<file path="src/rtl/mem_arbiter_pkg.sv">
// Shared types for the CPU/debug data-memory arbiter.
// Build option: ARB_ROUND_ROBIN_EN selects round-robin on simultaneous requests.
package mem_arbiter_pkg;

    typedef enum logic [1:0] {
        IDLE   = 2'd0,
        ACCESS = 2'd1,
        RESP   = 2'd2
    } state_e;

    typedef enum logic {
        OWNER_CPU = 1'b0,
        OWNER_DBG = 1'b1
    } owner_e;

    localparam int MEM_RD_LATENCY = 1;

endpackage

</file>
<file path="src/rtl/mem_arbiter_if.sv">
// Requester and memory-side signal bundle of the arbiter.
// slave = arbiter view, master = requesters plus memory view.
interface mem_arbiter_if #(
    parameter int DATA_WIDTH = 32
);
    logic                  cpu_req;
    logic                  cpu_we;
    logic [DATA_WIDTH-1:0] cpu_addr;
    logic [DATA_WIDTH-1:0] cpu_wdata;
    logic [DATA_WIDTH-1:0] cpu_rdata;
    logic                  cpu_ack;
    logic                  cpu_stall;

    logic                  dbg_req;
    logic                  dbg_we;
    logic [DATA_WIDTH-1:0] dbg_addr;
    logic [DATA_WIDTH-1:0] dbg_wdata;
    logic [DATA_WIDTH-1:0] dbg_rdata;
    logic                  dbg_ack;

    logic                  mem_en;
    logic                  mem_we;
    logic [DATA_WIDTH-1:0] mem_addr;
    logic [DATA_WIDTH-1:0] mem_wdata;
    logic [DATA_WIDTH-1:0] mem_rdata;

    logic                  busy;

    modport slave (
        input  cpu_req, cpu_we, cpu_addr, cpu_wdata,
        output cpu_rdata, cpu_ack, cpu_stall,
        input  dbg_req, dbg_we, dbg_addr, dbg_wdata,
        output dbg_rdata, dbg_ack,
        output mem_en, mem_we, mem_addr, mem_wdata,
        input  mem_rdata,
        output busy
    );

    modport master (
        output cpu_req, cpu_we, cpu_addr, cpu_wdata,
        input  cpu_rdata, cpu_ack, cpu_stall,
        output dbg_req, dbg_we, dbg_addr, dbg_wdata,
        input  dbg_rdata, dbg_ack,
        input  mem_en, mem_we, mem_addr, mem_wdata,
        output mem_rdata,
        input  busy
    );

endinterface

</file>
<file path="src/rtl/mem_arbiter_arb_pick.sv">
// Combinational winner selection between CPU and debug requesters.
// ARB_ROUND_ROBIN_EN: a tie goes to whoever was not last_owner; else CPU wins.
module arb_pick
    import mem_arbiter_pkg::*;
(
    input  logic   cpu_req_i,
    input  logic   dbg_req_i,
    input  owner_e last_owner_i,
    output owner_e grant_o
);

`ifndef ARB_ROUND_ROBIN_EN
    logic unused_last;
    assign unused_last = (last_owner_i == OWNER_DBG);
`endif

    // Lone requester wins outright; ties resolved by the build option.
    always_comb begin
        grant_o = OWNER_CPU;
        priority case (1'b1)
`ifdef ARB_ROUND_ROBIN_EN
            cpu_req_i && dbg_req_i:
                grant_o = (last_owner_i == OWNER_CPU) ? OWNER_DBG : OWNER_CPU;
`else
            cpu_req_i && dbg_req_i:
                grant_o = OWNER_CPU;
`endif
            dbg_req_i: grant_o = OWNER_DBG;
            default:   grant_o = OWNER_CPU;
        endcase
    end

endmodule

</file>
<file path="src/rtl/mem_arbiter.sv">
// Two-requester arbiter onto a single-port synchronous data memory.
// Build option: ARB_ROUND_ROBIN_EN (see arb_pick); default is CPU priority.
module mem_arbiter
    import mem_arbiter_pkg::*;
#(
    parameter int DATA_WIDTH = 32
)
(
    input  logic         clk,
    input  logic         rst,
    mem_arbiter_if.slave bus
);

    state_e                state_q;
    owner_e                owner_q;
    owner_e                last_owner_q;
    owner_e                owner_d;
    logic                  mem_en_q;
    logic                  mem_we_q;
    logic [DATA_WIDTH-1:0] mem_addr_q;
    logic [DATA_WIDTH-1:0] mem_wdata_q;
    logic                  cpu_ack_q;
    logic                  dbg_ack_q;
    logic [DATA_WIDTH-1:0] cpu_rdata_q;
    logic [DATA_WIDTH-1:0] dbg_rdata_q;

    arb_pick u_pick (
        .cpu_req_i    (bus.cpu_req),
        .dbg_req_i    (bus.dbg_req),
        .last_owner_i (last_owner_q),
        .grant_o      (owner_d)
    );

    // Fixed three-cycle transaction: grant/latch, memory access, ack/capture.
    always_ff @(posedge clk or posedge rst) begin
        if (rst) begin
            state_q      <= IDLE;
            owner_q      <= OWNER_CPU;
            last_owner_q <= OWNER_DBG;
            mem_en_q     <= 1'b0;
            mem_we_q     <= 1'b0;
            mem_addr_q   <= '0;
            mem_wdata_q  <= '0;
            cpu_ack_q    <= 1'b0;
            dbg_ack_q    <= 1'b0;
            cpu_rdata_q  <= '0;
            dbg_rdata_q  <= '0;
        end else begin
            case (state_q)
                IDLE: begin
                    if (bus.cpu_req || bus.dbg_req) begin
                        state_q      <= ACCESS;
                        mem_en_q     <= 1'b1;
                        owner_q      <= owner_d;
                        last_owner_q <= owner_d;
                        if (owner_d == OWNER_CPU) begin
                            mem_we_q    <= bus.cpu_we;
                            mem_addr_q  <= bus.cpu_addr;
                            mem_wdata_q <= bus.cpu_wdata;
                        end else begin
                            mem_we_q    <= bus.dbg_we;
                            mem_addr_q  <= bus.dbg_addr;
                            mem_wdata_q <= bus.dbg_wdata;
                        end
                    end
                end
                ACCESS: begin
                    state_q   <= RESP;
                    mem_en_q  <= 1'b0;
                    cpu_ack_q <= (owner_q == OWNER_CPU);
                    dbg_ack_q <= (owner_q == OWNER_DBG);
                end
                RESP: begin
                    state_q   <= IDLE;
                    cpu_ack_q <= 1'b0;
                    dbg_ack_q <= 1'b0;
                    if (!mem_we_q) begin
                        if (owner_q == OWNER_CPU) begin
                            cpu_rdata_q <= bus.mem_rdata;
                        end else begin
                            dbg_rdata_q <= bus.mem_rdata;
                        end
                    end
                end
                default: begin
                    state_q   <= IDLE;
                    mem_en_q  <= 1'b0;
                    cpu_ack_q <= 1'b0;
                    dbg_ack_q <= 1'b0;
                end
            endcase
        end
    end

    assign bus.mem_en    = mem_en_q;
    assign bus.mem_we    = mem_we_q;
    assign bus.mem_addr  = mem_addr_q;
    assign bus.mem_wdata = mem_wdata_q;
    assign bus.cpu_ack   = cpu_ack_q;
    assign bus.dbg_ack   = dbg_ack_q;
    assign bus.cpu_rdata = cpu_rdata_q;
    assign bus.dbg_rdata = dbg_rdata_q;
    assign bus.cpu_stall = bus.cpu_req & ~cpu_ack_q;
    assign bus.busy      = (state_q != IDLE);

endmodule

</file>
<file path="src/flat_wrapper.sv">
// flat-port wrapper written by rule: the top's interface ports become plain ports
module mem_arbiter_flat import mem_arbiter_pkg::*;
#(
    parameter int DATA_WIDTH = 32
)
  (clk, rst, bus_cpu_req, bus_cpu_we, bus_cpu_addr, bus_cpu_wdata, bus_cpu_rdata, bus_cpu_ack, bus_cpu_stall, bus_dbg_req, bus_dbg_we, bus_dbg_addr, bus_dbg_wdata, bus_dbg_rdata, bus_dbg_ack, bus_mem_en, bus_mem_we, bus_mem_addr, bus_mem_wdata, bus_mem_rdata, bus_busy);
  mem_arbiter_if #(.DATA_WIDTH(DATA_WIDTH)) bus_i ();
  input  logic clk;
  input  logic rst;
  input wire logic [$bits(bus_i.cpu_req)-1:0] bus_cpu_req;
  input wire logic [$bits(bus_i.cpu_we)-1:0] bus_cpu_we;
  input wire logic [$bits(bus_i.cpu_addr)-1:0] bus_cpu_addr;
  input wire logic [$bits(bus_i.cpu_wdata)-1:0] bus_cpu_wdata;
  output wire logic [$bits(bus_i.cpu_rdata)-1:0] bus_cpu_rdata;
  output wire logic [$bits(bus_i.cpu_ack)-1:0] bus_cpu_ack;
  output wire logic [$bits(bus_i.cpu_stall)-1:0] bus_cpu_stall;
  input wire logic [$bits(bus_i.dbg_req)-1:0] bus_dbg_req;
  input wire logic [$bits(bus_i.dbg_we)-1:0] bus_dbg_we;
  input wire logic [$bits(bus_i.dbg_addr)-1:0] bus_dbg_addr;
  input wire logic [$bits(bus_i.dbg_wdata)-1:0] bus_dbg_wdata;
  output wire logic [$bits(bus_i.dbg_rdata)-1:0] bus_dbg_rdata;
  output wire logic [$bits(bus_i.dbg_ack)-1:0] bus_dbg_ack;
  output wire logic [$bits(bus_i.mem_en)-1:0] bus_mem_en;
  output wire logic [$bits(bus_i.mem_we)-1:0] bus_mem_we;
  output wire logic [$bits(bus_i.mem_addr)-1:0] bus_mem_addr;
  output wire logic [$bits(bus_i.mem_wdata)-1:0] bus_mem_wdata;
  input wire logic [$bits(bus_i.mem_rdata)-1:0] bus_mem_rdata;
  output wire logic [$bits(bus_i.busy)-1:0] bus_busy;
  assign bus_i.cpu_req = bus_cpu_req;
  assign bus_i.cpu_we = bus_cpu_we;
  assign bus_i.cpu_addr = bus_cpu_addr;
  assign bus_i.cpu_wdata = bus_cpu_wdata;
  assign bus_cpu_rdata = bus_i.cpu_rdata;
  assign bus_cpu_ack = bus_i.cpu_ack;
  assign bus_cpu_stall = bus_i.cpu_stall;
  assign bus_i.dbg_req = bus_dbg_req;
  assign bus_i.dbg_we = bus_dbg_we;
  assign bus_i.dbg_addr = bus_dbg_addr;
  assign bus_i.dbg_wdata = bus_dbg_wdata;
  assign bus_dbg_rdata = bus_i.dbg_rdata;
  assign bus_dbg_ack = bus_i.dbg_ack;
  assign bus_mem_en = bus_i.mem_en;
  assign bus_mem_we = bus_i.mem_we;
  assign bus_mem_addr = bus_i.mem_addr;
  assign bus_mem_wdata = bus_i.mem_wdata;
  assign bus_i.mem_rdata = bus_mem_rdata;
  assign bus_busy = bus_i.busy;
  mem_arbiter #(.DATA_WIDTH(DATA_WIDTH)) u_core (.clk(clk), .rst(rst), .bus(bus_i));
endmodule
</file>
<file path="config.mk">
export PLATFORM = asap7
export DESIGN_NAME = mem_arbiter_flat
export DESIGN_NICKNAME = d
export VERILOG_FILES = /design/src/rtl/mem_arbiter_pkg.sv /design/src/rtl/mem_arbiter_if.sv /design/src/rtl/mem_arbiter_arb_pick.sv /design/src/rtl/mem_arbiter.sv /design/src/flat_wrapper.sv
export SDC_FILE = /design/constraint.sdc
export NUM_CORES = 1
export LEC_CHECK = 0
export BUFFER_PORTS_ARGS = -buffer_cell BUFx2_ASAP7_75t_R
export CORE_MARGIN = 1.2
export CORE_UTILIZATION = 45
export CORNER = TC
export CTS_CLUSTER_DIAMETER = 5
export DETAILED_ROUTE_END_ITERATION = 8
export GPL_TIMING_DRIVEN = 0
export PLACE_DENSITY_LB_ADDON = 0.15
export SYNTH_ARGS = -nofsm -noshare
export SYNTH_HDL_FRONTEND = slang
export SYNTH_SLANG_ARGS = --single-unit
</file>
<file path="constraint.sdc">
# times in ps, capacitances in fF
create_clock -name clk -period 450 [get_ports clk]
set_input_delay 45 -clock clk [delete_from_list [all_inputs] [get_ports clk]]
set_output_delay 45 -clock clk [all_outputs]
set_load 5 [all_outputs]
</file>
After elaboration in Yosys (flattened, before gate mapping):

Cells that the tools add are included.

* equal/unequal tests: 3
* mux-type cells: 11
* reduce and logical (&&, ||, !) cells: 8
* bitwise gates (word level): 5

Operators with widths (count)
* $mux 32: 2
* $pmux 1 s2: 3
* $reduce_and 3->1: 2
* $mux 1: 4
* $not 1->1: 4
* $pmux 2 s2: 1
* $reduce_and 2->1: 2
* $eq 2x1->1 const B: 1
* $eq 2x2->1 const B: 1
* $logic_not 2->1: 1
* $mux 2: 1
* $ne 2x1->1 const B: 1
* $reduce_bool 2->1: 1
* $and 1x1->1: 1
* $logic_and 1x1->1: 1
* $logic_or 1x1->1: 1

* output and inout bits: 134
* bits of input ports: 166
* word-level logic and storage cells: 37
* register bits after elaboration: 135

Longest topological paths before layout:

Gate-level depths: netlist of the first run.

* word-level depth: 3
* mapped depth: 8
* depth with buffers taken out: 5

By module:

Synthesis of the first run repeated with hierarchy kept, for this count alone.

* cells, all modules: 779
* area total of the unflattened synthesis: 104.305 um2

By module, submodules not included
* mem_arbiter: seq. area each 51.555 um2, instances 1, area an instance 104.101 um2, cells each 777
* arb_pick: seq. area each 0.000 um2, instances 1, area an instance 0.204 um2, cells each 2

Least setup slack after synthesis of the first run:

No wires, ideal clock.

* path kind: register to register
* start: reg u_core.state_q[1]
* end: reg u_core.mem_addr_q[0], in the netlist u_core.bus.mem_addr[0]
* data arrival time: 218.1 ps
* required time: 430.8 ps
* slack: 212.7 ps
* path buffers: 3
* clock period less this slack: 237.3 ps
* stages on the path, launching flop included: 7
* cells stage by stage: DFFASRHQNx1 > BUFx3 > AND2x4 > OAI21x1 > BUFx4f > BUFx2 > OA31x2

* cells in the longest elaborated chain, start to end: 2

RTL lines
* from (decl): line mem_arbiter.sv:14 `state_e state_q;`
* from (signal assigned): line mem_arbiter.sv:37 `state_q <= IDLE;`
* from (signal assigned): line mem_arbiter.sv:52 `state_q <= ACCESS;`
* from (signal assigned): line mem_arbiter.sv:68 `state_q <= RESP;`
* $logic_not 2->1: line mem_arbiter.sv:49 `case (state_q)`
* $reduce_and 2->1 (no line)
* to (signal assigned): line mem_arbiter.sv:58 `mem_addr_q <= bus.cpu_addr;`
* to (signal assigned): line mem_arbiter.sv:62 `mem_addr_q <= bus.dbg_addr;`
* to (decl): line mem_arbiter.sv:20 `logic [DATA_WIDTH-1:0] mem_addr_q;`

Every way passes these cells.
A chain may end at the register's enable or synchronous reset.

Final worst setup path of the first run:

* start: reg u_core.mem_we_q, in the netlist u_core.bus.mem_we
* end: out bus_mem_we

RTL lines
* from (decl): line mem_arbiter.sv:19 `logic mem_we_q;`
* from (signal assigned): line mem_arbiter.sv:57 `mem_we_q <= bus.cpu_we;`
* from (signal assigned): line mem_arbiter.sv:61 `mem_we_q <= bus.dbg_we;`
* to (decl): line flat_wrapper.sv:24 `output wire logic [$bits(bus_i.mem_we)-1:0] bus_mem_we;`

No word-level cell between the ends.

==> results of run 1 <==
cell families after synthesis:
group           Yosys count
simple gates            201
compound gates          200
flops                   135
buf+inv                 248
other cells               1
worst max-delay path by stage:
stage | from | endpoint | slack [ps] | depth (start not counted)
floorplan | rst | u_core.bus.cpu_ack$_DFFE_PP0N_ | 41 | 1
global placement | rst | u_core.bus.dbg_rdata[0]$_DFFE_PP0P_ | -82 | 2
detailed placement | u_core.bus.mem_we$_DFFE_PP0P_ | u_core.bus.cpu_rdata[19]$_DFFE_PP0P_ | 183 | 5
CTS | u_core.bus.mem_we$_DFFE_PP0P_ | bus_mem_we | 110 | 3
global route | u_core.bus.mem_we$_DFFE_PP0P_ | bus_mem_we | 97 | 3
finish | u_core.bus.mem_we$_DFFE_PP0P_ | bus_mem_we | 113 | 3
cells in the final DEF, fill, tap and decap left out, types with 65 or more instances in the layout:
master	count
TIEHIx1	135
OA21x2	99
OR2x2	66
AND3x1	65
DFFASRHQNx1	135
INVx1	170
OA31x2	65
BUFx2	496
Yosys cell counts:
master         n
AND3x1        65
OA21x2        99
AND5x1        32
OR2x2         66
NOR2x1         1
AOI21x1       32
TIEHIx1        1
AND2x2         2
AND2x4         1
INVx1        171
OA211x2        1
OR4x1          1
BUFx2         63
BUFx3          5
AND4x1         1
INVx3          1
OR5x1         32
BUFx4f         4
DFFASRHQNx1  135
OAI21x1        1
BUFx6f         4
OA31x2        65
AO21x1         2
layout make-up:
cell class | instances | area (um2)
Fill cell | 1420 | 87.4
Sequential cell | 135 | 51.2
Multi-Input combinational cell | 401 | 48.0
Timing Repair Buffer | 433 | 32.3
Inverter | 172 | 7.60
Buffer | 76 | 6.08
Tie cell | 135 | 5.90
Clock buffer | 19 | 3.51
Tap cell | 116 | 3.38
Clock inverter | 13 | 1.60
metal layers:
metal  global-route usage (%)  share of wire, %
M6                          0                 0
M5                       3.97               6.2
M4                       5.62                13
M7                          0                 0
M2                       22.3                34
M3                       21.3                47
power by group:
| group | switching (mW) | total, mW | internal [mW] |
|---|---|---|---|
| clock | 0.159 | 0.333 | 0.174 |
| combinational | 0.804 | 1.47 | 0.661 |
| sequential | 0.0715 | 0.705 | 0.633 |
| total | 1.03 | 2.50 | 1.47 |
worst max-delay path: cells and delay by family, from the launching register on:
kind	cells	cell delay, ps
buffers and inverters	3	123
flip-flops	1	81
state kept, by name, summed over array words and instances (netlist names):
register and cells:
u_core.bus.cpu_rdata 32, u_core.bus.mem_wdata 32, u_core.bus.dbg_ack 1, u_core.bus.mem_we 1
u_core.bus.mem_addr 32, u_core.state_q 2, u_core.bus.mem_en 1, u_core.bus.dbg_rdata 32
u_core.owner_q 1, u_core.bus.cpu_ack 1
per-stage QoR:
stage          setup TNS (ps)  setup slack, ps
5_1_grt                     0             96.5
3_3_place_gp           -10409            -81.9
4_1_cts                     0              110
2_1_floorplan               0             40.7
6_report                    0              113
3_5_place_dp                0              183
==> summary.md, run 1 <==
| Metric | Value |
|---|---|
| First-pass GRT wire length | `4580 um` |
| Post-Place Cells | `1336` |
| Worst IR Drop VDD | `5.58 mV` |
| Area delta synth->final | `41.4%` |
| CTS Root Buffer Type | `BUFx4` |
| Die W | `18.2 um` |
| CP peak stage delay | `81 ps` |
| Worst reg2reg path depth | `7` |
| CTS sink cnt | `135` |
| CP Cell Sequence | `INVx1 -> BUFx2 -> BUFx2` |
| Post-layout util | `64.6%` |
| Core Region | `247 um2` |
| Vias in the first global route | `9312` |
| Reg2reg setup slack | `161 ps` |
| Synth cell types | `23` |
| Tot GR Track Use | `10.8%` |
| Mapped Cells | `785` |
| Tot Pwr | `2.50 mW` |
| DP HPWL | `2290 um` |
| Adder-Cell Fraction of Synth Area | `0%` |
| Total number of vias | `9490` |
| RSZ-0062 raised after global routing | `no` |
| Maximum root-to-sink buffer count | `2` |
| Die H | `18.2 um` |
| Max_cap viols | `0` |
| Compound-Gate Fraction of Synth Area | `25.2%` |
| Initial Utilization | `45.7%` |
| Worst rel slew slack | `67.7%` |
| Final hold slack | `5.85 ps` |
| CP Launch Type | `register` |
| Top post-synthesis cells by area | `DFFASRHQNx1 (45%), OA31x2 (13%), OA21x2 (9.0%)` |
| Tcrit/Tclk final | `74.9%` |
| CTS tree | `built` |
| I/O pin count | `300` |
| Yosys top cell area share | `45.3%` |
| RePlAce Congestion | `0.568` |
| Dpl cell area | `145 um2` |
| Cell taking the most area after synthesis | `DFFASRHQNx1` |
| ANT nets after route | `0` |
| Sequential-to-total area share from yosys stat | `45.3%` |
| Setup Skew | `5.03 ps` |
| Hold_buf cts | `128` |
| H-tree levels | `4` |
| Layout Nets | `1537` |
| Post-synthesis xor/xnor area fraction | `0%` |
| CTS clk-pin slew, worst paths | `16 ps` |
| First drt pass iteration count | `4` |
| Pwr dens | `15700 nW/um2` |
| Routed Wire Length | `2990 um` |
| Critical Path RT | `405 ps` |
| Num rows | `58` |
| Slew Limit Fails | `0` |
| Vias per inst | `6.33` |
| Worst setup EP type | `primary output` |
| Worst Path Arrival | `292 ps` |
| Post-Synthesis Cell Area | `113 um2` |
| GR Overflow Total | `0` |
| Reg2reg end | `u_core.bus.mem_wdata[12]$_DFFE_PP0P_` |
| Status | `complete, no violations` |
| Largest net degree at the start of global routing | `59` |
| CTS resizes | `0` |
| CP Class | `reg -> out` |
| Synthesized area per cell | `0.144 um2` |
| Post-detailed-route wirelength per cell | `1.99 um` |
| Crit path time final | `337 ps` |
| Register bit total from synthesis | `135` |
| Worst path slowest cell | `DFFASRHQNx1` |
| Leakage | `111 nW` |
| Max FO, Critical Path | `10` |
| Hold Fails Final Rpt | `0` |
| Largest family of logic cells by synthesized area | `compound AO/OA/AOI/OAI gates` |
| Worst hold path class | `in -> async` |
| Ys Warns | `1` |
| Worst-Skew Late Latency | `84 ps` |
| Fraction of layout cells with a size suffix above 1 | `56.1%` |
| Post-CTS Setup Bufs | `0` |
| DRT iter0 DRCs | `149` |
| Ant diodes | `0` |
| Critical R2R Launch | `u_core.state_q[1]$_DFFE_PP0P_` |
| Final Cell Area | `160 um2` |
| Non-Filler Instances | `1500` |
| CP most frequent cell | `BUFx2` |
| Max Clk Rate | `2970 MHz` |
| DIE AREA | `333 um2` |
| Final setup vio count | `0` |
| # port buffers | `299` |
| Slew @ Worst Pin | `103 ps` |
| M3 wire length | `1390 um` |
| M4 WL | `400 um` |
| Simple-gate share of the synthesized area | `17.3%` |
| DRC Markers | `0` |
| Num CTS Buffers | `17` |
| Routed length on M2 | `1010 um` |
Note: power is estimated with default switching activity, not from simulation.
==> run 2, diff against run 1 <==
==> constraint.sdc (replaced) <==
# times in ps, capacitances in fF
create_clock -name clk -period 290 [get_ports clk]
set_input_delay 29 -clock clk [delete_from_list [all_inputs] [get_ports clk]]
set_output_delay 29 -clock clk [all_outputs]
set_load 5 [all_outputs]
==> run 2 against run 1 <==
- critical path depth up 4
- non-clock buffer count up 156
- die area unchanged
- critical path type is now reg -> reg
- global-route usage up 0.97 points
- clock skew down 0.19 ps
==> summary.md, run 2 (synthesis gave the netlist of run 1 again) <==
| Metric | Value |
|---|---|
| Logic pwr share | `59.0%` |
| Setup Skew | `4.83 ps` |
| Routed Wire Length | `3290 um` |
| Switching Fraction | `41.1%` |
| Layout Nets | `1693` |
| Total number of vias | `10547` |
| DRC Markers | `0` |
| Die H | `18.2 um` |
| Worst hold path class | `in -> async` |
| CTS sink cnt | `135` |
| # port buffers | `299` |
| CP Launch Type | `register` |
| Die W | `18.2 um` |
| DRT iter0 DRCs | `167` |
| Final TNS setup | `0 ps` |
| Commonest cells after routing, fill and taps aside | `BUFx2 (646), INVx1 (169), DFFASRHQNx1 (135), TIEHIx1 (135), OA21x2 (99)` |
| Worst IR Drop VDD | `8.60 mV` |
| Commonest non-fill, non-tap cell in the layout | `BUFx2` |
| DP HPWL | `2330 um` |
| H-tree levels | `4` |
| Ant diodes | `0` |
| Num CTS Buffers | `17` |
| Tot GR Track Use | `11.8%` |
| Num rows | `58` |
| I/O pin count | `300` |
| Worst Path Arrival | `347 ps` |
| Worst-Skew Late Latency | `83 ps` |
| Maximum root-to-sink buffer count | `2` |
| Worst path slowest cell | `DFFASRHQNx1` |
| CP Cell Sequence | `BUFx3 -> AND2x4 -> OAI21x1 -> BUFx4f -> BUFx2 -> OA31x2 -> BUFx2` |
| Core Region | `247 um2` |
| Largest net degree at the start of global routing | `56` |
| Worst setup EP type | `register` |
| CTS clk-pin slew, worst paths | `15 ps` |
| ANT nets after route | `0` |
| RSZ-0062 raised after global routing | `no` |
| Worst reg2reg path depth | `7` |
| CP peak stage delay | `55 ps` |
| Area delta synth->final | `51.8%` |
| Reg2reg setup slack | `9 ps` |
| Final setup vio count | `0` |
| Crit path time final | `281 ps` |
| CTS tree | `built` |
| Clock power frac | `13.6%` |
| DIE AREA | `333 um2` |
| Slew @ Worst Pin | `129 ps` |
| Slew Limit Fails | `0` |
| Vias in the first global route | `10045` |
| Worst rel slew slack | `59.6%` |
| First drt pass iteration count | `4` |
| RePlAce Congestion | `0.569` |
| Switch Pwr | `1.64 mW` |
| Pwr dens | `23300 nW/um2` |
| Post-detailed-route wirelength per cell | `1.99 um` |
| Tcrit/Tclk final | `97.0%` |
| Reg power frac | `27.4%` |
| Leakage | `123 nW` |
| CP most frequent cell | `BUFx2` |
| CTS Root Buffer Type | `BUFx4` |
| Initial Utilization | `45.7%` |
| Max Clk Rate | `3560 MHz` |
| Final hold slack | `4.17 ps` |
| Critical Path RT | `356 ps` |
| Critical R2R Launch | `u_core.state_q[1]$_DFFE_PP0P_` |
| Fraction of layout cells with a size suffix above 1 | `60.6%` |
| Reg2reg end | `u_core.bus.mem_addr[15]$_DFFE_PP0P_` |
| GR Overflow Total | `0` |
| Vias per inst | `6.37` |
| Hold Fails Final Rpt | `0` |
| Max_cap viols | `0` |
| # fillers | `1244` |
| Max FO, Critical Path | `10` |
| Status | `complete, no violations` |
| First-pass GRT wire length | `4990 um` |
| CP Class | `reg -> reg` |
| Pint | `2.35 mW` |
[run 2: cell count changes in the layout (fill, tap and decap cells not counted), sizes merged]
cell / change
BUF: +158
INV: -2
[run 2: worst max-delay path by stage]
stage / start / to / slack (ps)
2_1_floorplan: u_core.state_q[1]$_DFFE_PP0P_ / u_core.bus.mem_addr[0]$_DFFE_PP0P_ / 53
3_3_place_gp: rst / u_core.bus.dbg_rdata[1]$_DFFE_PP0P_ / 8
3_5_place_dp: u_core.bus.mem_we$_DFFE_PP0P_ / u_core.bus.cpu_rdata[19]$_DFFE_PP0P_ / 23
4_1_cts: u_core.bus.mem_we$_DFFE_PP0P_ / bus_mem_we / 6
5_1_grt: u_core.state_q[1]$_DFFE_PP0P_ / u_core.bus.mem_addr[21]$_DFFE_PP0P_ / 0.6
6_report: u_core.state_q[1]$_DFFE_PP0P_ / u_core.bus.mem_addr[15]$_DFFE_PP0P_ / 9
[run 2: repair_timing]
| item | CTS | global route |
|---|---|---|
| hold endpoints to repair | 150 | 10 |
| setup buffers | 1 | 2 |
| hold buffers | 275 | 10 |
| setup endpoints to repair | 1 | 10 |
| resized for setup | 1 | 3 |
| gates cloned | 0 | 0 |
[run 2: per-stage QoR]
stage          total power [mW]  worst slack [ps]  instances  utilization, %  instance area [um2]
2_1_floorplan              2.69              52.7        919               -                  119
3_3_place_gp               3.18              8.19       1334            58.3                  144
3_5_place_dp               3.20              22.6       1336            58.6                  145
4_1_cts                    3.97              6.45       1644            69.0                  170
5_1_grt                    4.12             0.636       1656            69.4                  171
6_report                   3.99              8.83       1656            69.4                  171
[run 2: power by group through the flow]
| stage | clock network, mW | logic, mW | registers, mW |
|---|---|---|---|
| 6_report | 0.542 | 2.36 | 1.09 |
| 5_1_grt | 0.564 | 2.45 | 1.11 |
| 4_1_cts | 0.548 | 2.33 | 1.09 |
| 3_5_place_dp | 0 | 2.09 | 1.11 |
| 3_3_place_gp | 0 | 2.07 | 1.11 |
| 2_1_floorplan | 0 | 1.59 | 1.10 |
[run 2: layer usage]
layer / track usage, % / part of all wire [%] / routed length [um]
M2: 23.2 / 32 / 1050
M3: 24.6 / 49 / 1610
M4: 6.19 / 14 / 457
M5: 3.59 / 5.2 / 171
M6: 0 / 0 / 0
M7: 0 / 0 / 0
[run 2: cell type report]
type | count | area (um2) | area share, %
flip-flops and latches | 135 | 51.2 | 29.9
multi-input cells | 401 | 48.0 | 28.0
repair buffers | 589 | 43.7 | 25.5
inverters | 172 | 7.61 | 4.44
plain buffers | 76 | 6.12 | 3.57
tie cells | 135 | 5.90 | 3.45
clock buffers | 21 | 3.89 | 2.27
well taps | 116 | 3.38 | 1.97
clock inverters | 11 | 1.50 | 0.877
[run 2: critical path, delay by kind of cell, from the launching register on]
kind | cells | cell delay (ps)
buffers and inverters | 4 | 122
flip-flops | 1 | 55
AO/OA/AOI/OAI | 2 | 54
AND/OR/NAND/NOR | 1 | 26
==> run 3, diff against run 2 <==
--- a/config.mk
+++ b/config.mk
@@ -13,6 +13,7 @@
 export DETAILED_ROUTE_END_ITERATION = 8
 export GPL_TIMING_DRIVEN = 0
 export PLACE_DENSITY_LB_ADDON = 0.15
+export SETUP_SLACK_MARGIN = 20.0
 export SYNTH_ARGS = -nofsm -noshare
 export SYNTH_HDL_FRONTEND = slang
 export SYNTH_SLANG_ARGS = --single-unit
==> run 3 against run 2 <==
- die area did not move
- largest power group unchanged
- largest cell class unchanged
- sequential power barely moved
- setup slack improved by 15 ps
==> summary.md, run 3 (synthesis gave the netlist of run 1 again) <==
| Metric | Value |
|---|---|
| Final setup vio count | `0` |
| CP peak stage delay | `60 ps` |
| Ant diodes | `0` |
| Largest net degree at the start of global routing | `56` |
| Maximum root-to-sink buffer count | `2` |
| Leakage | `123 nW` |
| Initial Utilization | `45.7%` |
| Switching Fraction | `41.8%` |
| Switch Pwr | `1.61 mW` |
| Origin of the worst setup path | `u_core.state_q[1]$_DFFE_PP0P_` |
| Max Clk Rate | `3760 MHz` |
| RSZ-0062 raised after global routing | `yes` |
| Worst Path Arrival | `329 ps` |
| Area delta synth->final | `51.8%` |
| Logic pwr share | `57.7%` |
| CTS Root Buffer Type | `BUFx4` |
| Tot Pwr | `3.86 mW` |
| Final Cell Area | `171 um2` |
| Clock power frac | `14.0%` |
| Critical R2R Launch | `u_core.state_q[1]$_DFFE_PP0P_` |
| Worst reg2reg path depth | `6` |
| Critical Path RT | `353 ps` |
| Fraction of layout cells with a size suffix above 1 | `60.6%` |
| Worst hold path class | `in -> reg` |
| CP Class | `reg -> reg` |
| DP HPWL | `2330 um` |
| H-tree levels | `4` |
| RePlAce Congestion | `0.569` |
| Tcrit/Tclk final | `91.7%` |
| CTS clk-pin slew, worst paths | `15 ps` |
| Num CTS Buffers | `17` |
| Pwr dens | `22600 nW/um2` |
| Routed Wire Length | `3400 um` |
| CP Cell Sequence | `BUFx6f -> AND2x4 -> OAI21x1 -> BUFx4f -> BUFx2 -> OA31x2` |
| Hold path depth | `4` |
| ANT nets after route | `0` |
| Hold Fails Final Rpt | `0` |
| DRC Markers | `0` |
| First drt pass iteration count | `4` |
| HP Start | `bus_dbg_addr[31]` |
| Slew Limit Fails | `0` |
| # port buffers | `299` |
| Layout Nets | `1692` |
| CTS sink cnt | `135` |
| Worst rel slew slack | `58.5%` |
| Crit path time final | `266 ps` |
| DRT iter0 DRCs | `192` |
| Die W | `18.2 um` |
| Tot GR Track Use | `12.1%` |
| Post-Place Cells | `1336` |
| Setup Skew | `5.07 ps` |
| I/O pin count | `300` |
| Num rows | `58` |
| Worst setup EP type | `register` |
| Worst-Skew Late Latency | `83 ps` |
| Post-detailed-route wirelength per cell | `2.06 um` |
| Max_cap viols | `0` |
| Pint | `2.25 mW` |
| Vias in the first global route | `10188` |
| Die H | `18.2 um` |
| Slew @ Worst Pin | `133 ps` |
| GR Overflow Total | `0` |
| Vias per inst | `6.44` |
| Status | `complete, no violations` |
| Final TNS setup | `0 ps` |
| Commonest non-fill, non-tap cell in the layout | `BUFx2` |
| Dpl cell area | `145 um2` |
| Reg power frac | `28.3%` |
| Commonest cells after routing, fill and taps aside | `BUFx2 (644), INVx1 (169), DFFASRHQNx1 (135), TIEHIx1 (135), OA21x2 (99)` |
| Max FO, Critical Path | `10` |
| Worst path slowest cell | `DFFASRHQNx1` |
| Core Region | `247 um2` |
| DIE AREA | `333 um2` |
| Worst IR Drop VDD | `8.38 mV` |
| Reg2reg setup slack | `24 ps` |
| Non-Filler Instances | `1655` |
| CP Launch Type | `register` |
| CTS tree | `built` |
| First-pass GRT wire length | `5140 um` |
| Total number of vias | `10651` |
## run 3: final timing paths
check | to
min in group asynchronous | u_core.bus.mem_addr[25]$_DFFE_PP0P_
worst max register to register | u_core.bus.mem_wdata[5]$_DFFE_PP0P_
worst min-delay path | u_core.bus.mem_addr[31]$_DFFE_PP0P_
worst min register to register | u_core.bus.cpu_rdata[25]$_DFFE_PP0P_
worst max-delay path | u_core.bus.mem_wdata[5]$_DFFE_PP0P_
max in group asynchronous | u_core.bus.dbg_rdata[4]$_DFFE_PP0P_
## run 3: cell type report
class | count | area, um2
multi-input combinational | 401 | 48.0
timing repair buffer | 588 | 43.7
sequential | 135 | 51.2
inverter | 172 | 7.61
tie | 135 | 5.90
buffer | 76 | 6.18
tap | 116 | 3.38
fill | 1216 | 75.6
clock buffer | 21 | 3.89
clock inverter | 11 | 1.50
## run 3: repair_timing
action	in CTS	in global routing
gates resized for setup	1	6
gates cloned	0	0
setup endpoints to repair	1	46
setup buffers	2	0
endpoints found under the hold margin	150	9
hold buffers	275	10
## run 3: power by group through the flow
stage / sequential (mW) / clock, mW / combinational, mW
floorplan: 1.10 / 0 / 1.59
global placement: 1.11 / 0 / 2.07
detailed placement: 1.11 / 0 / 2.09
CTS: 1.09 / 0.548 / 2.21
global route: 1.11 / 0.564 / 2.31
finish: 1.09 / 0.543 / 2.23
## run 3: through the flow
stage / hold slack (ps) / util, % / setup slack (ps)
final: 3.19 / 69.4 / 24.1
after global routing: 0.359 / 69.4 / 19.2
after CTS: -0.348 / 69.0 / 20.8
after detailed placement: 47.0 / 58.6 / 22.6
after global placement: 58.0 / 58.3 / 8.19
after floorplan: 53.4 / - / 52.7
## run 3: worst max-delay path, delay by kind of cell, from the launching register on
kind            cells  cell delay [ps]
buf+inv             3              101
compound gates      2               54
simple gates        1               24
flops               1               60
## run 3: layer usage
layer	GRT usage, %	routed length [um]	vias up
M7	0	0	-
M6	0	0	0
M5	4.23	198	2
M4	6.00	478	214
M3	25.3	1660	889
M2	24.1	1070	5555
M1	-	-	3991
